Note: the PDK is modified. The flow below ran on IHP SG13G2 with a modified .lib file, in which the cells' delays, pin capacitances and power were randomly rescaled. The results are therefore not those of the original IHP SG13G2. The other PDK files (.lef, .gds, wire RC) are unchanged.

<file path="config.mk">
export PLATFORM = ihp-sg13g2
export DESIGN_NAME = mestpro_sequencer
export DESIGN_NICKNAME = d
export VERILOG_FILES = /design/src/rtl/mestpro_pkg.sv /design/src/rtl/mestpro_prog_buf.sv /design/src/rtl/mestpro_sequencer.sv
export SDC_FILE = /design/constraint.sdc
export NUM_CORES = 1
export LEC_CHECK = 0
export ABC_AREA = 1
export BUFFER_PORTS_ARGS = -buffer_cell sg13g2_buf_4
export CAP_MARGIN = 10
export CORE_ASPECT_RATIO = 1.1
export CORE_UTILIZATION = 50
export CTS_BUF_LIST = sg13g2_buf_4 sg13g2_buf_8
export CTS_CLUSTER_DIAMETER = 120
export CTS_CLUSTER_SIZE = 8
export DETAILED_ROUTE_END_ITERATION = 16
export HOLD_SLACK_MARGIN = 0.1
export LIB_FILES = /design/modified/sg13g2_stdcell_typ_1p20V_25C.lib
export PLACE_DENSITY = 0.77
export SLEW_MARGIN = 10
export SYNTH_ARGS = -nofsm -noshare
export SYNTH_HDL_FRONTEND = slang
export SYNTH_HIERARCHICAL = 1
export SYNTH_SLANG_ARGS = --single-unit
</file>
<file path="constraint.sdc">
create_clock -name CLK -period 1.5 [get_ports CLK]
set_input_delay 0.225 -clock CLK [delete_from_list [all_inputs] [get_ports CLK]]
set_output_delay 0.225 -clock CLK [all_outputs]
set_load 0.005 [all_outputs]
</file>
<file path="src/rtl/mestpro_pkg.sv">
// Shared opcode constants, sequencer state encoding and opcode legality check
// for the MestPro accumulator core and its program sequencer.
package mestpro_pkg;

   localparam logic [7:0] OP_NOP  = 8'h00;
   localparam logic [7:0] OP_LOAD = 8'h01;
   localparam logic [7:0] OP_ADD  = 8'h02;
   localparam logic [7:0] OP_SUB  = 8'h03;
   localparam logic [7:0] OP_AND  = 8'h04;
   localparam logic [7:0] OP_OR   = 8'h05;
   localparam logic [7:0] OP_XOR  = 8'h06;
   localparam logic [7:0] OP_OUT  = 8'h07;
   localparam logic [7:0] OP_HALT = 8'hFF;

   typedef enum logic [1:0] {StIdle, StRun, StDrain, StFinish} state_e;

   function automatic logic is_legal(input logic [7:0] op);
      return (op <= OP_OUT) || (op == OP_HALT);
   endfunction

endpackage

</file>
<file path="src/rtl/mestpro_prog_buf.sv">
// Program buffer: DEPTH x 16-bit words {opcode, operand}, appended at count,
// synchronous write, asynchronous read. Only count is reset.
module mestpro_prog_buf #(
   parameter int unsigned DEPTH  = 16,
   parameter int unsigned ADDR_W = $clog2(DEPTH)
) (
   input  logic              CLK,
   input  logic              RESET,
   input  logic              clear_i,
   input  logic              wr_en_i,
   input  logic [15:0]       wr_data_i,
   input  logic [ADDR_W-1:0] rd_addr_i,
   output logic [15:0]       rd_data_o,
   output logic [ADDR_W:0]   count_o,
   output logic              full_o
);

   localparam logic [ADDR_W:0] DepthCnt = (ADDR_W + 1)'(DEPTH);

   logic [15:0]       mem_q [DEPTH];
   logic [ADDR_W:0]   count_q, count_d;
   logic [ADDR_W-1:0] wr_ptr;
   logic              do_wr;

   // Words are only ever appended, so the write pointer is the low bits of count.
   assign wr_ptr  = count_q[ADDR_W-1:0];
   assign full_o  = (count_q == DepthCnt);
   assign count_o = count_q;
   assign do_wr   = wr_en_i && !full_o && !clear_i;

   always_comb begin
      count_d = count_q;
      if (clear_i) begin
         count_d = '0;
      end else if (do_wr) begin
         count_d = count_q + 1'b1;
      end
   end

   always_ff @(posedge CLK or negedge RESET) begin
      if (!RESET) begin
         count_q <= '0;
      end else begin
         count_q <= count_d;
      end
   end

   always_ff @(posedge CLK) begin
      if (do_wr) begin
         mem_q[wr_ptr] <= wr_data_i;
      end
   end

   assign rd_data_o = mem_q[rd_addr_i];

endmodule

</file>
<file path="src/rtl/mestpro_sequencer.sv">
// Program sequencer for the MestPro core: loads (opcode, operand) words from the
// host, issues one per cycle on START and captures the core output after each OUT.
module mestpro_sequencer
   import mestpro_pkg::*;
#(
   parameter int unsigned DEPTH  = 16,
   parameter int unsigned ADDR_W = $clog2(DEPTH)
) (
   input  logic       CLK,
   input  logic       RESET,
   input  logic       CLEAR,
   input  logic       LOAD_VALID,
   input  logic [7:0] LOAD_OPCODE,
   input  logic [7:0] LOAD_OPERAND,
   output logic       LOAD_READY,
   input  logic       START,
   output logic       BUSY,
   output logic       DONE,
   output logic       ERROR,
   output logic [7:0] INSTRUCTION,
   output logic [7:0] IN_DATA,
   input  logic [7:0] CORE_OUT,
   output logic [7:0] RESULT,
   output logic       RESULT_VALID
);

   state_e            state_q, state_d;
   logic [ADDR_W:0]   pc_q, pc_d, fetch_addr, count;
   logic [7:0]        instr_q, instr_d, data_q, data_d, result_q, result_d;
   logic [7:0]        fetch_op, fetch_arg;
   logic [15:0]       rd_data;
   logic [1:0]        out_sr_q, out_sr_d;
   logic              error_q, error_d, drain_q, drain_d;
   logic              fetch, full, buf_clear, buf_wr;

   mestpro_prog_buf #(
      .DEPTH  (DEPTH),
      .ADDR_W (ADDR_W)
   ) u_prog_buf (
      .CLK       (CLK),
      .RESET     (RESET),
      .clear_i   (buf_clear),
      .wr_en_i   (buf_wr),
      .wr_data_i ({LOAD_OPCODE, LOAD_OPERAND}),
      .rd_addr_i (fetch_addr[ADDR_W-1:0]),
      .rd_data_o (rd_data),
      .count_o   (count),
      .full_o    (full)
   );

   // The word fetched on the START edge is entry 0, so it appears on the bus at t+1.
   assign fetch_addr = (state_q == StRun) ? pc_q : '0;
   assign fetch_op   = rd_data[15:8];
   assign fetch_arg  = rd_data[7:0];

   always_ff @(posedge CLK or negedge RESET) begin
      if (!RESET) begin
         state_q  <= StIdle;
         pc_q     <= '0;
         drain_q  <= 1'b0;
         instr_q  <= '0;
         data_q   <= '0;
         error_q  <= 1'b0;
         out_sr_q <= '0;
         result_q <= '0;
      end else begin
         state_q  <= state_d;
         pc_q     <= pc_d;
         drain_q  <= drain_d;
         instr_q  <= instr_d;
         data_q   <= data_d;
         error_q  <= error_d;
         out_sr_q <= out_sr_d;
         result_q <= result_d;
      end
   end

   always_comb begin
      state_d = state_q;
      pc_d    = pc_q;
      drain_d = drain_q;
      instr_d = '0;
      data_d  = '0;
      error_d = error_q;
      fetch   = 1'b0;
      unique case (state_q)
         StIdle: begin
            if (START) begin
               error_d = 1'b0;
               pc_d    = '0;
               if (count == '0) state_d = StFinish;
               else             fetch   = 1'b1;
            end
         end
         StRun: begin
            if (pc_q == count) state_d = StDrain;
            else               fetch   = 1'b1;
         end
         StDrain: begin
            drain_d = !drain_q;
            if (drain_q) state_d = StFinish;
         end
         StFinish: state_d = StIdle;
         default:  state_d = StIdle;
      endcase
      if (fetch) begin
         if (fetch_op == OP_HALT) begin
            state_d = StDrain;
         end else if (!is_legal(fetch_op)) begin
            state_d = StDrain;
            error_d = 1'b1;
         end else begin
            state_d = StRun;
            instr_d = fetch_op;
            data_d  = (fetch_op == OP_LOAD) ? fetch_arg : 8'h00;
            pc_d    = fetch_addr + 1'b1;
         end
      end
      // Core updates OUT_DATA at the end of the issue cycle; sample one cycle later.
      out_sr_d = {out_sr_q[0], instr_q == OP_OUT};
      result_d = out_sr_q[0] ? CORE_OUT : result_q;
   end

   always_comb begin
      BUSY       = (state_q == StRun) || (state_q == StDrain);
      DONE       = (state_q == StFinish);
      LOAD_READY = (state_q == StIdle) && !full;
      buf_clear  = (state_q == StIdle) && CLEAR;
      buf_wr     = LOAD_VALID && LOAD_READY && !CLEAR;
   end

   assign INSTRUCTION  = instr_q;
   assign IN_DATA      = data_q;
   assign ERROR        = error_q;
   assign RESULT       = result_q;
   assign RESULT_VALID = out_sr_q[1];

endmodule

</file>
<file path="ihp-sg13g2_excerpts/config.mk">
# From ihp-sg13g2/config.mk (excerpt)
# The design's config.mk overrides what is set with ?=.
export DONT_USE_CELLS += \
sg13g2_lgcp_1 \
sg13g2_sighold \
sg13g2_slgcp_1 \
sg13g2_dfrbp_2
export MIN_ROUTING_LAYER    ?= Metal2
export MAX_ROUTING_LAYER    ?= Metal5
</file>
<file path="ihp-sg13g2_excerpts/tech.lef">
# From ihp-sg13g2/lef/sg13g2_tech.lef (excerpt)
LAYER Metal2
  TYPE ROUTING ;
  DIRECTION VERTICAL ;
  PITCH 0.48 ;
  WIDTH 0.20 ;
END Metal2
LAYER Metal3
  TYPE ROUTING ;
  DIRECTION HORIZONTAL ;
  PITCH 0.42 ;
  WIDTH 0.20 ;
END Metal3
LAYER Metal4
  TYPE ROUTING ;
  DIRECTION VERTICAL ;
  PITCH 0.48 ;
  WIDTH 0.20 ;
END Metal4
LAYER Metal5
  TYPE ROUTING ;
  DIRECTION HORIZONTAL ;
  PITCH 0.42 ;
  WIDTH 0.20 ;
END Metal5
# From ihp-sg13g2/lef/sg13g2_stdcell.lef (excerpt)
SITE CoreSite
  CLASS CORE ;
  SIZE 0.48 BY 3.78 ;
END CoreSite
</file>
<file path="ihp-sg13g2_excerpts/setRC.tcl">
# From ihp-sg13g2/setRC.tcl (excerpt)
# Resistance in kohm and capacitance in pF, per um of wire. Final timing uses extracted values instead.
set_layer_rc -layer Metal2 -resistance 2.53519E-03 -capacitance 1.69121E-04
set_layer_rc -layer Metal3 -resistance 1.54329E-03 -capacitance 1.82832E-04
set_layer_rc -layer Metal4 -resistance 6.31424E-04 -capacitance 1.66454E-04
set_layer_rc -layer Metal5 -resistance 6.84051E-04 -capacitance 8.57431E-05
set_wire_rc -signal -resistance 2.07259E-03 -capacitance 1.73072E-04
set_wire_rc -clock -resistance 2.48603E-03 -capacitance 1.44812E-04
</file>
<file path="ihp-sg13g2_excerpts/modified/cells.lib">
/* modified .lib: these are not the original PDK's values */
/* Excerpt of the modified library that the flow read. It holds, for a selection of cell families,
   the type with the most total area after synthesis (run 1). It also covers part of the worst setup
   path after layout (run 1). Delay tables are given for some arcs of that path, cut to the rows and
   columns near its slews and loads. Further tables are examples, with their first few index points
   only. Other cells, attributes and tables are omitted. */
/* /design/modified/sg13g2_stdcell_typ_1p20V_25C.lib (modified) */
library (sg13g2_stdcell_typ_1p20V_25C) {
  delay_model : table_lookup;
  capacitive_load_unit (1,pf);
  leakage_power_unit : "1pW";
  time_unit : "1ns";
  voltage_unit : "1V";
  nom_voltage : 1.2;
  power_lut_template (POWER_7x7ds1) {
    variable_1 : input_transition_time;
    variable_2 : total_output_net_capacitance;
  }
  lu_table_template (TIMING_DELAY_7x7ds1) {
    variable_1 : input_net_transition;
    variable_2 : total_output_net_capacitance;
  }
  power_lut_template (passive_POWER_7x1ds1) {
    variable_1 : input_transition_time;
  }
  cell (sg13g2_a21oi_1) {
    area : 9.072;
    cell_leakage_power : 95.0159;
    pin (Y) {
      direction : "output";
      function : "!((A1*A2)+B1)";
      timing () {
        related_pin : "A1";
        timing_sense : negative_unate;
        timing_type : combinational;
        cell_rise (TIMING_DELAY_7x7ds1) {
          index_1 ("0.0186, 0.0966, 0.174");
          index_2 ("0.001, 0.0234, 0.039");
          values ( \
            "0.0342444, 0.130453, 0.196177", \
            "0.0530329, 0.154148, 0.220182", \
            "0.0633177, 0.17407, 0.240944" \
          );
        }
      }
    }
    pin (A1) {
      direction : "input";
      capacitance : 0.002381;
    }
    pin (A2) {
      direction : "input";
      capacitance : 0.0024091;
    }
    pin (B1) {
      direction : "input";
      capacitance : 0.00227385;
    }
  }
  cell (sg13g2_and2_1) {
    area : 9.072;
    cell_leakage_power : 110.088;
    pin (X) {
      direction : "output";
      function : "(A*B)";
      timing () {
        related_pin : "A";
        timing_sense : positive_unate;
        timing_type : combinational;
        cell_rise (TIMING_DELAY_7x7ds1) {
          index_1 ("0.0186, 0.0966");
          index_2 ("0.001, 0.0234, 0.039");
          values ( \
            "0.0497231, 0.101311, 0.134089", \
            "0.0738654, 0.126184, 0.158904" \
          );
        }
      }
    }
    pin (A) {
      direction : "input";
      capacitance : 0.00284767;
    }
    pin (B) {
      direction : "input";
      capacitance : 0.00284045;
    }
  }
  cell (sg13g2_buf_16) {
    area : 45.36;
    cell_leakage_power : 623.426;
    pin (X) {
      direction : "output";
      function : "A";
    }
    pin (A) {
      direction : "input";
      capacitance : 0.0143219;
    }
  }
  cell (sg13g2_buf_2) {
    area : 9.072;
    pin (X) {
      direction : "output";
      function : "A";
      timing () {
        related_pin : "A";
        timing_sense : positive_unate;
        timing_type : combinational;
        cell_rise (TIMING_DELAY_7x7ds1) {
          index_1 ("0.0186, 0.0966, 0.174");
          index_2 ("0.001, 0.0468, 0.078");
          values ( \
            "0.058311, 0.13125, 0.176766", \
            "0.0972487, 0.171312, 0.216778", \
            "0.122442, 0.198046, 0.243582" \
          );
        }
      }
    }
    pin (A) {
      direction : "input";
      capacitance : 0.00220018;
    }
  }
  cell (sg13g2_dfrbpq_1) {
    area : 48.9888;
    cell_leakage_power : 326.73;
    pin (Q) {
      direction : "output";
      function : "IQ";
      timing () {
        related_pin : "CLK";
        timing_sense : non_unate;
        timing_type : rising_edge;
        cell_rise (TIMING_DELAY_7x7ds1) {
          index_1 ("0.0186, 0.0966");
          index_2 ("0.001, 0.0234, 0.039");
          values ( \
            "0.104729, 0.148443, 0.177464", \
            "0.129902, 0.174, 0.2031" \
          );
        }
      }
    }
    pin (CLK) {
      direction : "input";
      capacitance : 0.0026035;
      internal_power () {
        rise_power (passive_POWER_7x1ds1) {
          index_1 ("0.0186, 0.0966");
          values ( \
            "0.0108259, 0.0104473" \
          );
        }
      }
    }
    pin (D) {
      direction : "input";
      capacitance : 0.00133444;
    }
    pin (RESET_B) {
      direction : "input";
      capacitance : 0.00478146;
    }
    ff (IQ,IQN) {
      clear : "RESET_B'";
      clocked_on : "CLK";
      next_state : "D";
    }
  }
  cell (sg13g2_inv_1) {
    area : 5.4432;
    cell_leakage_power : 36.5419;
    pin (Y) {
      direction : "output";
      function : "!(A)";
    }
    pin (A) {
      direction : "input";
      capacitance : 0.00249468;
    }
  }
  cell (sg13g2_inv_2) {
    area : 7.2576;
    pin (Y) {
      direction : "output";
      function : "!(A)";
      timing () {
        related_pin : "A";
        timing_sense : negative_unate;
        timing_type : combinational;
        cell_rise (TIMING_DELAY_7x7ds1) {
          index_1 ("0.0186, 0.0966");
          index_2 ("0.001, 0.0468");
          values ( \
            "0.0112655, 0.0531103", \
            "0.021208, 0.0798311" \
          );
        }
      }
    }
    pin (A) {
      direction : "input";
      capacitance : 0.00493715;
    }
  }
  cell (sg13g2_mux2_1) {
    area : 18.144;
    cell_leakage_power : 123.169;
    pin (X) {
      direction : "output";
      function : "(!S*A0)+(S*A1)";
      timing () {
        related_pin : "A0";
        timing_sense : positive_unate;
        timing_type : combinational;
        cell_rise (TIMING_DELAY_7x7ds1) {
          index_1 ("0.0186, 0.0966, 0.174");
          index_2 ("0.001, 0.0234");
          values ( \
            "0.0738744, 0.139909", \
            "0.107082, 0.173428", \
            "0.12968, 0.196861" \
          );
        }
      }
    }
    pin (A0) {
      direction : "input";
      capacitance : 0.00219663;
    }
    pin (A1) {
      direction : "input";
      capacitance : 0.00227884;
    }
    pin (S) {
      direction : "input";
      capacitance : 0.00398974;
    }
  }
  cell (sg13g2_nand2_1) {
    area : 7.2576;
    cell_leakage_power : 56.8719;
    pin (Y) {
      direction : "output";
      function : "!(A*B)";
      internal_power () {
        related_pin : "B";
        rise_power (POWER_7x7ds1) {
          index_1 ("0.0186, 0.0966");
          index_2 ("0.001, 0.0234, 0.039");
          values ( \
            "0.00170715, 0.00183627, 0.00181467", \
            "0.00157364, 0.00171714, 0.00172169" \
          );
        }
      }
    }
    pin (A) {
      direction : "input";
      capacitance : 0.00242418;
    }
    pin (B) {
      direction : "input";
      capacitance : 0.00250162;
    }
  }
  cell (sg13g2_nand2b_1) {
    area : 9.072;
    pin (Y) {
      direction : "output";
      function : "!(!A_N*B)";
      timing () {
        related_pin : "B";
        timing_sense : negative_unate;
        timing_type : combinational;
        cell_fall (TIMING_DELAY_7x7ds1) {
          index_1 ("0.0966, 0.174, 0.3294");
          index_2 ("0.001, 0.0234");
          values ( \
            "0.0397599, 0.109178", \
            "0.0490268, 0.12924", \
            "0.0611049, 0.162351" \
          );
        }
      }
    }
    pin (A_N) {
      direction : "input";
      capacitance : 0.00188343;
    }
    pin (B) {
      direction : "input";
      capacitance : 0.00254131;
    }
  }
  cell (sg13g2_nand4_1) {
    area : 10.8864;
    pin (Y) {
      direction : "output";
      function : "!(A*B*C*D)";
      timing () {
        related_pin : "A";
        timing_sense : negative_unate;
        timing_type : combinational;
        cell_fall (TIMING_DELAY_7x7ds1) {
          index_1 ("0.0186, 0.0966");
          index_2 ("0.001, 0.0234, 0.039");
          values ( \
            "0.0371424, 0.153537, 0.233165", \
            "0.0541345, 0.175176, 0.255102" \
          );
        }
      }
    }
    pin (A) {
      direction : "input";
      capacitance : 0.00241167;
    }
    pin (B) {
      direction : "input";
      capacitance : 0.00252869;
    }
    pin (C) {
      direction : "input";
      capacitance : 0.00254442;
    }
    pin (D) {
      direction : "input";
      capacitance : 0.00251945;
    }
  }
  cell (sg13g2_nor2_1) {
    area : 7.2576;
    cell_leakage_power : 44.7787;
    pin (Y) {
      direction : "output";
      function : "!(A+B)";
      timing () {
        related_pin : "A";
        timing_sense : negative_unate;
        timing_type : combinational;
        cell_rise (TIMING_DELAY_7x7ds1) {
          index_1 ("0.0186, 0.0966");
          index_2 ("0.001, 0.0234");
          values ( \
            "0.0314609, 0.129688", \
            "0.049208, 0.15303" \
          );
        }
      }
    }
    pin (A) {
      direction : "input";
      capacitance : 0.00285824;
    }
    pin (B) {
      direction : "input";
      capacitance : 0.00274392;
    }
  }
  cell (sg13g2_o21ai_1) {
    area : 9.072;
    cell_leakage_power : 70.9184;
    pin (Y) {
      direction : "output";
      function : "!((A1+A2)*B1)";
      timing () {
        related_pin : "A1";
        timing_sense : negative_unate;
        timing_type : combinational;
        cell_rise (TIMING_DELAY_7x7ds1) {
          index_1 ("0.0186, 0.0966");
          index_2 ("0.001, 0.0234");
          values ( \
            "0.0614942, 0.205737", \
            "0.0877204, 0.235549" \
          );
        }
      }
      internal_power () {
        related_pin : "B1";
        rise_power (POWER_7x7ds1) {
          index_1 ("0.0186, 0.0966, 0.174");
          index_2 ("0.001, 0.0234");
          values ( \
            "0.0017434, 0.00227209", \
            "0.00158552, 0.00202911", \
            "0.00173816, 0.0018802" \
          );
        }
      }
    }
    pin (A1) {
      direction : "input";
      capacitance : 0.0032704;
    }
    pin (A2) {
      direction : "input";
      capacitance : 0.00324038;
    }
    pin (B1) {
      direction : "input";
      capacitance : 0.00311334;
    }
  }
  cell (sg13g2_or2_1) {
    area : 9.072;
    cell_leakage_power : 68.937;
    pin (X) {
      direction : "output";
      function : "(A+B)";
      timing () {
        related_pin : "A";
        timing_sense : positive_unate;
        timing_type : combinational;
        cell_rise (TIMING_DELAY_7x7ds1) {
          index_1 ("0.0186, 0.0966, 0.174");
          index_2 ("0.001, 0.0234");
          values ( \
            "0.0529847, 0.115001", \
            "0.0879186, 0.150426", \
            "0.110447, 0.173772" \
          );
        }
      }
    }
    pin (A) {
      direction : "input";
      capacitance : 0.00303656;
    }
    pin (B) {
      direction : "input";
      capacitance : 0.00282546;
    }
  }
  cell (sg13g2_tiehi) {
    area : 7.2576;
    cell_leakage_power : 33.0977;
    pin (L_HI) {
      direction : "output";
      function : "1";
    }
  }
}
</file>
Results with the modified .lib:
Use of the excerpt's cells after synthesis (run 1)
Cells by type
  dfrbpq_1: number 291, area of all instances 14255.7 sq um
  nand2_1: number 408, area of all instances 2961.1 sq um
  o21ai_1: number 191, area of all instances 1732.8 sq um
  nand2b_1: number 150, area of all instances 1360.8 sq um
  buf_16: number 11, area of all instances 499.0 sq um
  inv_1: number 63, area of all instances 342.9 sq um
  buf_2: number 36, area of all instances 326.6 sq um
  a21oi_1: number 33, area of all instances 299.4 sq um
  nor2_1: number 27, area of all instances 196.0 sq um
  mux2_1: number 8, area of all instances 145.2 sq um
  and2_1: number 5, area of all instances 45.4 sq um
  inv_2: number 6, area of all instances 43.5 sq um
  nand4_1: number 4, area of all instances 43.5 sq um
  or2_1: number 2, area of all instances 18.1 sq um
  tiehi: number 1, area of all instances 7.3 sq um
  types not in the excerpt (14): number 495, area of all instances 5131.1 sq um
  all cells: number 1731, area of all instances 27408.3 sq um

Slew, load and delay along the final worst setup path (run 1)
Extracted parasitics: loads include the wires, and delays are computed at the effective capacitance, not at the whole load.
Start of the path
  path kind: register to register
  clock arrival at the launching flip-flop: 0.2861 ns
Arcs
  dfrbpq_1: arc CLK -> Q, edges rise -> rise, wire delay to the input 0.0000 ns, input slew 0.0333 ns, fanout 4, load capacitance 0.0177 pF, arc delay 0.1420 ns, arrival at the output 0.4281 ns
  nor2_2: arc A -> Y, edges rise -> fall, wire delay to the input 0.0002 ns, input slew 0.0534 ns, fanout 7, load capacitance 0.0302 pF, arc delay 0.0580 ns, arrival at the output 0.4862 ns
  nand2_1: arc A -> Y, edges fall -> rise, wire delay to the input 0.0005 ns, input slew 0.0458 ns, fanout 2, load capacitance 0.0128 pF, arc delay 0.0439 ns, arrival at the output 0.5307 ns
  inv_2: arc A -> Y, edges rise -> fall, wire delay to the input 0.0002 ns, input slew 0.0441 ns, fanout 7, load capacitance 0.0512 pF, arc delay 0.0566 ns, arrival at the output 0.5875 ns
  inv_2: arc A -> Y, edges fall -> rise, wire delay to the input 0.0016 ns, input slew 0.0537 ns, fanout 7, load capacitance 0.0399 pF, arc delay 0.0569 ns, arrival at the output 0.6460 ns
  buf_2: arc A -> X, edges rise -> rise, wire delay to the input 0.0002 ns, input slew 0.0586 ns, fanout 7, load capacitance 0.0258 pF, arc delay 0.1179 ns, arrival at the output 0.7641 ns
  buf_1: arc A -> X, edges rise -> rise, wire delay to the input 0.0003 ns, input slew 0.0654 ns, fanout 8, load capacitance 0.0371 pF, arc delay 0.1804 ns, arrival at the output 0.9448 ns
  nand2b_1: arc B -> Y, edges rise -> fall, wire delay to the input 0.0003 ns, input slew 0.1627 ns, fanout 1, load capacitance 0.0051 pF, arc delay 0.0621 ns, arrival at the output 1.0071 ns
  nand3b_1: arc C -> Y, edges fall -> rise, wire delay to the input 0.0000 ns, input slew 0.0374 ns, fanout 1, load capacitance 0.0112 pF, arc delay 0.0453 ns, arrival at the output 1.0525 ns
  nand3b_1: arc B -> Y, edges rise -> fall, wire delay to the input 0.0002 ns, input slew 0.0453 ns, fanout 1, load capacitance 0.0045 pF, arc delay 0.0561 ns, arrival at the output 1.1087 ns
  nand3_1: arc A -> Y, edges fall -> rise, wire delay to the input 0.0000 ns, input slew 0.0449 ns, fanout 1, load capacitance 0.0036 pF, arc delay 0.0272 ns, arrival at the output 1.1360 ns
  nand2_1: arc A -> Y, edges rise -> fall, wire delay to the input 0.0000 ns, input slew 0.0265 ns, fanout 2, load capacitance 0.0081 pF, arc delay 0.0408 ns, arrival at the output 1.1768 ns
  nor2_1: arc A -> Y, edges fall -> rise, wire delay to the input 0.0001 ns, input slew 0.0370 ns, fanout 1, load capacitance 0.0036 pF, arc delay 0.0470 ns, arrival at the output 1.2240 ns
  nand4_1: arc A -> Y, edges rise -> fall, wire delay to the input 0.0000 ns, input slew 0.0402 ns, fanout 2, load capacitance 0.0084 pF, arc delay 0.0805 ns, arrival at the output 1.3045 ns
  inv_1: arc A -> Y, edges fall -> rise, wire delay to the input 0.0001 ns, input slew 0.0813 ns, fanout 2, load capacitance 0.0090 pF, arc delay 0.0413 ns, arrival at the output 1.3458 ns
  nand3_1: arc A -> Y, edges rise -> fall, wire delay to the input 0.0001 ns, input slew 0.0340 ns, fanout 1, load capacitance 0.0040 pF, arc delay 0.0440 ns, arrival at the output 1.3898 ns
  buf_2: arc A -> X, edges fall -> fall, wire delay to the input 0.0000 ns, input slew 0.0384 ns, fanout 8, load capacitance 0.0410 pF, arc delay 0.1284 ns, arrival at the output 1.5183 ns
  nor3_1: arc B -> Y, edges fall -> rise, wire delay to the input 0.0011 ns, input slew 0.0784 ns, fanout 1, load capacitance 0.0040 pF, arc delay 0.0879 ns, arrival at the output 1.6072 ns
End of the path
  arrival: 1.6073 ns
  required time: 1.6984 ns
  setup slack: 0.0912 ns

Results with the modified .lib:
==> results of run 1 <==
==> final timing paths <==
kind | to | start | slack (ns) | depth (start not counted)
min | RESULT[5] | CORE_OUT[5] | 0.14 | 2
min in group asynchronous | RESULT[1] | RESET | 0.51 | 2
max reg2reg | IN_DATA[7] | state_q[1] | 0.09 | 17
max | IN_DATA[7] | state_q[1] | 0.09 | 17
max in group asynchronous | u_prog_buf/count_o[3] | RESET | 0.71 | 3
min reg2reg | out_sr_q[1] | out_sr_q[0] | 0.17 | 0
==> metal layers <==
layer,part of all wire,global-route usage
Metal5,0.00029,0
Metal4,0.062,0.00274
Metal3,0.41,0.148
Metal2,0.53,0.261
==> Yosys cell counts, types with 2 or more instances <==
cell type	count	area [µm²]
nand3_1	265	2400
and2_1	5	45.4
nor2b_2	2	25.4
buf_2	36	327
nand2_1	408	2960
nand2b_1	150	1360
nor3_1	11	99.8
inv_2	6	43.5
nand4_1	4	43.5
mux2_1	8	145
inv_1	63	343
nand3b_1	16	203
or2_1	2	18.1
nand2_2	93	1010
buf_16	11	499
buf_4	33	479
nor2_2	4	43.5
dfrbpq_1	291	14300
nor2b_1	2	18.1
a21oi_1	33	299
buf_1	45	327
o21ai_1	191	1730
nor2_1	27	196
buf_8	20	472
==> layout make-up <==
| cell class | count | area, µm² |
|---|---|---|
| inverters | 70 | 399 |
| flip-flops and latches | 291 | 14300 |
| clock inverters | 1 | 10.9 |
| tie cells | 261 | 1890 |
| multi-input cells | 1223 | 10600 |
| clock buffers | 49 | 1160 |
| repair buffers | 292 | 2810 |
| fillers | 2902 | 22700 |
==> per-stage QoR <==
step,hold slack [ns],worst slack [ns],TNS [ns],instances
2_1_floorplan,0.126,0.391,0,1990
3_3_place_gp,0.159,0.0305,0,2108
3_5_place_dp,0.172,-0.0350,-0.0785,2108
4_1_cts,0.110,0.0182,0,2181
5_1_grt,0.103,-0.000895,-0.000895,2187
6_report,0.138,0.0912,0,2187
==> power groups by stage <==
| stage | clock [mW] | combinational, mW | sequential (mW) |
|---|---|---|---|
| global route | 4.19 | 2.26 | 11.6 |
| CTS | 3.92 | 1.98 | 11.5 |
| floorplan | 0 | 1.43 | 11.5 |
| finish | 3.92 | 2.02 | 11.5 |
| global placement | 0 | 1.87 | 11.6 |
| detailed placement | 0 | 1.93 | 11.6 |
==> layout by cell type (no fill, tap or decap), types with 50 or more instances in the layout <==
cell type | netlist | final
buf_1 | 45 | 177
buf_4 | 33 | 54
buf_8 | 20 | 50
dfrbpq_1 | 291 | 291
inv_1 | 63 | 62
nand2_1 | 408 | 408
nand2_2 | 93 | 93
nand2b_1 | 150 | 150
nand3_1 | 265 | 265
o21ai_1 | 191 | 191
tiehi | 1 | 256
==> logic make-up (layout without fill, tap and decap cells) <==
family,Yosys count,count (layout)
simple gates,991,991
buf+inv,215,412
other cells,2,261
flops,291,291
compound gates,224,224
mux,8,8
==> flip-flops by register name, indices dropped and copies added, names as in the netlist <==
register / cells
ERROR: 1
INSTRUCTION: 3
u_prog_buf/count_o: 5
drain_q: 1
out_sr_q: 2
pc_q: 5
RESULT: 8
state_q: 2
IN_DATA: 8
u_prog_buf/mem_q: 256
==> timing repair <==
| item | in CTS | in global routing |
|---|---|---|
| hold buffers | 23 | 1 |
| setup buffers | 0 | 5 |
| gates resized for setup | 1 | 15 |
| setup endpoints to repair | 4 | 46 |
| pin swaps | 0 | 3 |
| hold endpoints to repair | 80 | 1 |
==> worst max-delay path: cells and delay by family (launching register included) <==
kind                   cells  cell delay, ns
and+or+nand+nor           11            0.60
DFF                        1            0.14
buffers and inverters      6            0.59
==> results.json, run 1 <==
{
  "status": "finished, final reports clean",
  "cp.required_ns": 1.70,
  "grt_pass1_wl_um": 85200,
  "path_cells": "nor2_2 > nand2_1 > inv_2 > inv_2 > buf_2 > buf_1 > nand2b_1 > nand3b_1 > nand3b_1 > nand3_1 > nand2_1 > nor2_1 > nand4_1 > inv_1 > nand3_1 > buf_2 > nor3_1",
  "p_int_mw": 14.1,
  "synth.distinct_cells": 29,
  "drtIter0Drc": 813,
  "fin_crit_ns": 1.41,
  "dieArea_um2": 72400,
  "slew_violations": 0,
  "ys_seq_elements": 291,
  "synth_comb_area_leader": "simple AND/OR/NAND/NOR gates",
  "ant_nets": 0,
  "synth_compound_area_frac": 0.0741,
  "h-tree-depth": 3,
  "die_h_um": 281,
  "p_sw_mw": 3.38,
  "crit_path_end_kind": "flip-flop",
  "synthFlopType": "dfrbpq_1",
  "taps": 0,
  "powerDensity_nw_per_um2": 560,
  "die_w_um": 258,
  "grt_max_degree": 9,
  "synth_area_um2": 27400,
  "wl_metal4_um": 3500,
  "switching_share": 0.194,
  "drt-metal2-wl_um": 29500,
  "fp.coreArea_um2": 53900,
  "cp.arrival_ns": 1.61,
  "port_buffers": 52,
  "clk_pin_slew_worst_paths_ns": 0.03,
  "cpPeakStageDelay_ns": 0.18,
  "combPwrFrac": 0.116,
  "ir_drop_mv": 11.3,
  "routed_wl_um": 56000,
  "leakagePower_nw": 907,
  "wl_per_cell_um": 25.6,
  "startpoint_type": "flip-flop",
  "cts_root_buffer": "buf_8",
  "cp_slowest_cell": "buf_1",
  "fin_nets": 2214,
  "rows": 64,
  "syn2layout_area_growth_pct": 13.7,
  "clockBufferDepth": 3,
  "yosys-mux-area-fraction": 0.00530,
  "pin_count": 58,
  "clk_latency_ns": 0.30,
  "ys_seq_area_frac": 0.520,
  "worst_hold_path_type": "primary input to flip-flop",
  "first_pass_iters": 5,
  "utilization": 0.578,
  "diodes": 0,
  "syn_inst": 1731,
  "clockPowerShare": 0.225,
  "wl_metal3_um": 23000,
  "final_cell_area_um2": 31200,
  "slew_headroom": 0.889,
  "fin_crit_sh": 0.939,
  "skew_ns": 0.0114,
  "cts_tree": "done",
  "first_global_vias": 12400,
  "drv_fanout": 0,
  "fmax_ghz": 0.710,
  "tightest_slew_ns": 0.278,
  "grt_antenna_before_repair": 0,
  "drc": 0,
  "setup_viol": 0,
  "start_util": 0.509,
  "crit_type": "flip-flop to flip-flop",
  "gp_congestion": 0.479,
  "dp_hpwl_um": 43100,
  "yosysWarningCount": 4,
  "synthSimpleGateAreaFrac": 0.309,
  "power_mw": 17.4,
  "overflow": 0,
  "cts.sinks": 291,
  "grt_usage": 0.100,
  "crit_fanout": 8,
  "numCtsBuffers": 46,
  "dpl-instance-area_um2": 29500,
  "vias": 12800,
  "viasPerCell": 5.84,
  "seq_power_share": 0.660,
  "maxCapViolCount": 0,
  "layout-drive-gt1-share": 0.114,
  "hold_viol": 0,
  "yosys.area_share.xor_xnor": 0,
  "syn_avg_cell_area_um2": 15.8
}
No activity file was read; power rests on OpenSTA's default activity.
==> inputs of run 2 (changes only) <==
--- a/config.mk
+++ b/config.mk
@@ -8,7 +8,6 @@
 export ABC_AREA = 1
 export BUFFER_PORTS_ARGS = -buffer_cell sg13g2_buf_4
 export CAP_MARGIN = 10
-export CORE_ASPECT_RATIO = 1.1
 export CORE_UTILIZATION = 50
 export CTS_BUF_LIST = sg13g2_buf_4 sg13g2_buf_8
 export CTS_CLUSTER_DIAMETER = 120
@@ -16,7 +15,7 @@
 export DETAILED_ROUTE_END_ITERATION = 16
 export HOLD_SLACK_MARGIN = 0.1
 export LIB_FILES = /design/modified/sg13g2_stdcell_typ_1p20V_25C.lib
-export PLACE_DENSITY = 0.77
+export PLACE_DENSITY = 0.74
 export SLEW_MARGIN = 10
 export SYNTH_ARGS = -nofsm -noshare
 export SYNTH_HDL_FRONTEND = slang
Results with the modified .lib:
==> run 2 against run 1 <==
  * Cell area about the same
  * Worst hold slack worse by 0.00085 ns
  * Combinational power barely moved
  * Sequential power barely moved
  * Cell count rose by 0.23%
  * Total power shrank 0.38%
  * Count of clock-buffer cells in the layout stayed put
  * First-iteration DRC count fell by 25%
  * Critical path depth shrank 3
  * Register-to-register slack improved by 0.02 ns
  * Utilization barely moved
  * Critical endpoint is now IN_DATA[6]
==> results.json, run 2 (synthesis results as in run 1) <==
{
  "cts_root_buffer": "buf_8",
  "cp.required_ns": 1.70,
  "layout-drive-gt1-share": 0.113,
  "overflow": 0,
  "cp.arrival_ns": 1.59,
  "powerDensity_nw_per_um2": 557,
  "grt_usage": 0.0956,
  "crit_fanout": 8,
  "routed_wl_um": 53800,
  "viasPerCell": 5.71,
  "first_pass_iters": 5,
  "maxCapViolCount": 0,
  "fin_nets": 2219,
  "seq_power_share": 0.660,
  "fin_crit_sh": 0.923,
  "port_buffers": 52,
  "final_cell_mix": "nand2_1, dfrbpq_1, nand3_1",
  "hold_viol": 0,
  "dpl-instance-area_um2": 29500,
  "regMostFlops": "u_prog_buf/mem_q",
  "first_global_vias": 12400,
  "metal3_usage": 0.150,
  "numCtsBuffers": 46,
  "switching_share": 0.190,
  "r2r_start": "state_q[1]",
  "ant_nets": 0,
  "p_sw_mw": 3.30,
  "cts.sinks": 291,
  "skew_ns": 0.0106,
  "gp_congestion": 0.500,
  "endpoint": "IN_DATA[6]",
  "use_metal2": 0.239,
  "mostFrequentLayoutCell": "nand2_1",
  "grt_antenna_before_repair": 0,
  "clk_pin_slew_worst_paths_ns": 0.03,
  "fp.coreArea_um2": 53900,
  "status": "finished, final reports clean",
  "slew_violations": 0,
  "drtIter0Drc": 609,
  "setup_viol": 0,
  "leakagePower_nw": 905,
  "clockPowerShare": 0.222,
  "start_util": 0.508,
  "final_cell_area_um2": 31200,
  "die_h_um": 269,
  "clockBufferDepth": 3,
  "wl_per_cell_um": 24.5,
  "busiest_layer": "Metal2",
  "holdWs_ns": 0.137,
  "layoutNonFillerInstCount": 2192,
  "ir_drop_mv": 12.4,
  "diodes": 0,
  "startpoint_type": "flip-flop",
  "crit_type": "flip-flop to flip-flop",
  "taps": 0,
  "pin_count": 58,
  "metal4_usage": 0.00261,
  "largest_reg_flops": 256,
  "worst_slack_ns": 0.116,
  "worst_hold_path_type": "primary input to flip-flop",
  "die_w_um": 269,
  "dp_hpwl_um": 41700,
  "fin_tns_setup_ns": 0,
  "slew_headroom": 0.905,
  "fmax_ghz": 0.722,
  "tightest_slew_ns": 0.239,
  "vias": 12500,
  "h-tree-depth": 3,
  "post-place-ws_ns": 0.0522,
  "r2r_slack_ns": 0.12,
  "rows": 61,
  "drc": 0,
  "utilization": 0.578,
  "p_int_mw": 14.1,
  "combPwrFrac": 0.117,
  "grt_pass1_wl_um": 83000,
  "fin_crit_ns": 1.38,
  "placed_cells": 2108,
  "grt_max_degree": 9,
  "drv_fanout": 0,
  "startpoint": "state_q[1]",
  "syn2layout_area_growth_pct": 13.8,
  "cts_tree": "done",
  "reg2reg_depth": 14,
  "dieArea_um2": 72400,
  "power_mw": 17.4,
  "crit_path_end_kind": "flip-flop",
  "clk_latency_ns": 0.29,
  "r2r_end": "IN_DATA[6]"
}
run 2: cell count changes in the layout (fill, tap and decap cells not counted), sizes merged:
cell	before	now
buf	317	322
run 2: cell type report:
cell class,count,area [µm²]
clock buffer,49,1160
timing repair buffer,297,2830
tie,261,1890
fill,2946,22700
inverter,70,397
sequential,291,14300
multi-input combinational,1223,10600
clock inverter,1,10.9
run 2: how the worst min path moves through the flow:
stage / startpoint / to / depth (start not counted)
after floorplan: out_sr_q[0] / out_sr_q[1] / 0
after global placement: u_prog_buf/mem_q[4][8] / u_prog_buf/mem_q[4][8] / 2
final: CORE_OUT[4] / RESULT[4] / 2
after global routing: CORE_OUT[4] / RESULT[4] / 2
after CTS: CORE_OUT[2] / RESULT[2] / 2
after detailed placement: u_prog_buf/mem_q[0][2] / u_prog_buf/mem_q[0][2] / 2
run 2: what timing repair did:
item                                    4_1_cts  5_1_grt
hold buffers                                 19        5
endpoints found under the setup margin        0       69
endpoints found under the hold margin        74        5
setup buffers                                 0       10
gates resized for setup                       0       11
run 2: per-layer routing:
metal / wire length, µm / share of wire / vias to the layer above
Metal2: 28600 / 0.53 / 5679
Metal1: - / - / 6519
Metal5: 3 / 0.000056 / -
Metal4: 2090 / 0.039 / 2
Metal3: 23100 / 0.43 / 314
run 2: critical path, cell delays in order, from the launching register on:
cell,delay (ns)
dfrbpq_1,0.14
nor2_2,0.05
nand2_2,0.03
inv_1,0.06
inv_1,0.09
buf_2,0.17
buf_1,0.18
nand3_1,0.07
nand3_1,0.05
nand3_1,0.05
and2_1,0.09
nor2_1,0.05
nand3_1,0.07
buf_2,0.12
nor3_1,0.07
run 2: power by group through the flow:
stage | Sequential [mW] | Clock [mW] | Combinational [mW]
after floorplan | 11.5 | 0 | 1.43
after global placement | 11.6 | 0 | 1.92
after detailed placement | 11.6 | 0 | 1.96
after CTS | 11.5 | 3.89 | 2.00
after global routing | 11.5 | 4.18 | 2.28
final | 11.5 | 3.86 | 2.04
==> inputs of run 3 (changes only) <==
--- a/config.mk
+++ b/config.mk
@@ -8,15 +8,14 @@
 export ABC_AREA = 1
 export BUFFER_PORTS_ARGS = -buffer_cell sg13g2_buf_4
 export CAP_MARGIN = 10
-export CORE_UTILIZATION = 50
+export CORE_UTILIZATION = 49
 export CTS_BUF_LIST = sg13g2_buf_4 sg13g2_buf_8
 export CTS_CLUSTER_DIAMETER = 120
 export CTS_CLUSTER_SIZE = 8
 export DETAILED_ROUTE_END_ITERATION = 16
 export HOLD_SLACK_MARGIN = 0.1
 export LIB_FILES = /design/modified/sg13g2_stdcell_typ_1p20V_25C.lib
-export PLACE_DENSITY = 0.74
-export SLEW_MARGIN = 10
+export PLACE_DENSITY = 0.73
 export SYNTH_ARGS = -nofsm -noshare
 export SYNTH_HDL_FRONTEND = slang
 export SYNTH_HIERARCHICAL = 1
Results with the modified .lib:
==> run 3 against run 2 <==
  * Non-clock buffer count grew 2
  * Maximum frequency shrank 0.25%
  * Die area grew 1.8%
  * Critical path type unchanged
  * Cell count is essentially flat
==> results.json, run 3 (synthesis results as in run 1) <==
{
  "metal3_usage": 0.156,
  "largest_reg_flops": 256,
  "fin_tns_setup_ns": 0,
  "cts_root_buffer": "buf_8",
  "grt_max_degree": 9,
  "dieArea_um2": 73700,
  "startpoint_type": "flip-flop",
  "leakagePower_nw": 953,
  "ir_drop_mv": 28.2,
  "die_h_um": 272,
  "diodes": 0,
  "cts.sinks": 291,
  "rows": 62,
  "slew_headroom": 0.884,
  "cp.arrival_ns": 1.58,
  "routed_wl_um": 55400,
  "grt_pass1_wl_um": 85600,
  "tightest_slew_ns": 0.292,
  "crit_type": "flip-flop to flip-flop",
  "pin_count": 58,
  "grt_antenna_before_repair": 0,
  "setup_viol": 0,
  "drv_fanout": 0,
  "syn2layout_area_growth_pct": 14.1,
  "taps": 0,
  "die_w_um": 272,
  "final.fill_count": 3048,
  "mostFrequentLayoutCell": "nand2_1",
  "first_global_vias": 12600,
  "worst_hold_path_type": "primary input to flip-flop",
  "maxCapViolCount": 0,
  "dp_hpwl_um": 42300,
  "use_metal2": 0.239,
  "drc": 0,
  "final_cell_mix": "nand2_1, dfrbpq_1, nand3_1",
  "fin_nets": 2221,
  "fmax_ghz": 0.721,
  "clk_latency_ns": 0.29,
  "slew_violations": 0,
  "grt_usage": 0.0977,
  "skew_ns": 0.00997,
  "clk_pin_slew_worst_paths_ns": 0.03,
  "layout-drive-gt1-share": 0.118,
  "viasPerCell": 5.77,
  "numCtsBuffers": 46,
  "startpoint": "state_q[0]",
  "status": "finished, final reports clean",
  "first_pass_iters": 5,
  "ant_nets": 0,
  "powerDensity_nw_per_um2": 557,
  "vias": 12700,
  "fin_crit_ns": 1.39,
  "fin_crit_sh": 0.925,
  "metal4_usage": 0.00390,
  "clockBufferDepth": 3,
  "busiest_layer": "Metal2",
  "crit_fanout": 8,
  "h-tree-depth": 3,
  "fp.coreArea_um2": 55300,
  "drtIter0Drc": 733,
  "min_from": "START",
  "crit_path_end_kind": "flip-flop",
  "start_util": 0.495,
  "gp_congestion": 0.470,
  "overflow": 0,
  "holdWs_ns": 0.153,
  "wl_per_cell_um": 25.2,
  "regMostFlops": "u_prog_buf/mem_q",
  "r2r_start": "state_q[0]",
  "cts_tree": "done",
  "port_buffers": 52,
  "hold_viol": 0,
  "cp.required_ns": 1.70
}
==> run 3: repair_timing <==
| action | 4_1_cts | 5_1_grt |
|---|---|---|
| setup endpoints to repair | 0 | 67 |
| resized for setup | 0 | 26 |
| hold buffers | 25 | 0 |
| hold endpoints to repair | 82 | 0 |
| setup buffers | 0 | 17 |
==> run 3: worst paths after layout <==
check | endpoint | slack (ns) | depth (start not counted)
max | IN_DATA[4] | 0.11 | 16
min | state_q[0] | 0.15 | 3
max reg2reg | IN_DATA[4] | 0.11 | 16
min reg2reg | u_prog_buf/mem_q[0][1] | 0.18 | 2
max in group asynchronous | IN_DATA[4] | 0.62 | 4
min in group asynchronous | state_q[0] | 0.50 | 2
==> run 3: where the power goes <==
| group | internal, mW | switching, mW |
|---|---|---|
| Clock | 2.05 | 1.84 |
| Combinational | 0.801 | 1.26 |
| Sequential | 11.2 | 0.264 |
==> run 3: metrics by stage <==
step / instances / cell area, µm² / power [mW] / setup WS (ns) / util
after floorplan: 1990 / 29300 / 12.9 / 0.391 / -
after global placement: 2102 / 29500 / 13.5 / 0.0882 / 0.533
after detailed placement: 2102 / 29500 / 13.6 / 0.0597 / 0.533
after CTS: 2177 / 31100 / 17.4 / 0.0429 / 0.561
after global routing: 2194 / 31300 / 18.0 / -0.00835 / 0.565
final: 2194 / 31300 / 17.4 / 0.112 / 0.565
==> run 3: layout make-up <==
cell class / instances / area, µm² / share of cell area
clock buffer: 49 / 1160 / 0.0369
sequential: 291 / 14300 / 0.456
clock inverter: 1 / 10.9 / 0.000348
multi-input combinational: 1223 / 10600 / 0.340
tie: 261 / 1890 / 0.0605
timing repair buffer: 299 / 2930 / 0.0937
inverter: 70 / 399 / 0.0128
==> run 3: critical path, cell delays in order, from the launching register on <==
cell and delay (ns):
dfrbpq_1 0.14, inv_4 0.02, nor2_2 0.08, nand2_2 0.05, inv_1 0.08, inv_2 0.07, buf_1 0.19, nand3_1 0.08
nand3_1 0.05, nand3_1 0.03, nand2_1 0.04, nor2_1 0.04, nand4_1 0.09, inv_1 0.05, nand3_1 0.07, buf_2 0.12
nor3_1 0.08
==> run 3: layer usage <==
metal   up-vias  routed length [µm]
Metal4        2                2580
Metal2     5797               28800
Metal3      349               24000
Metal1     6514                   -
Metal5        -                  18
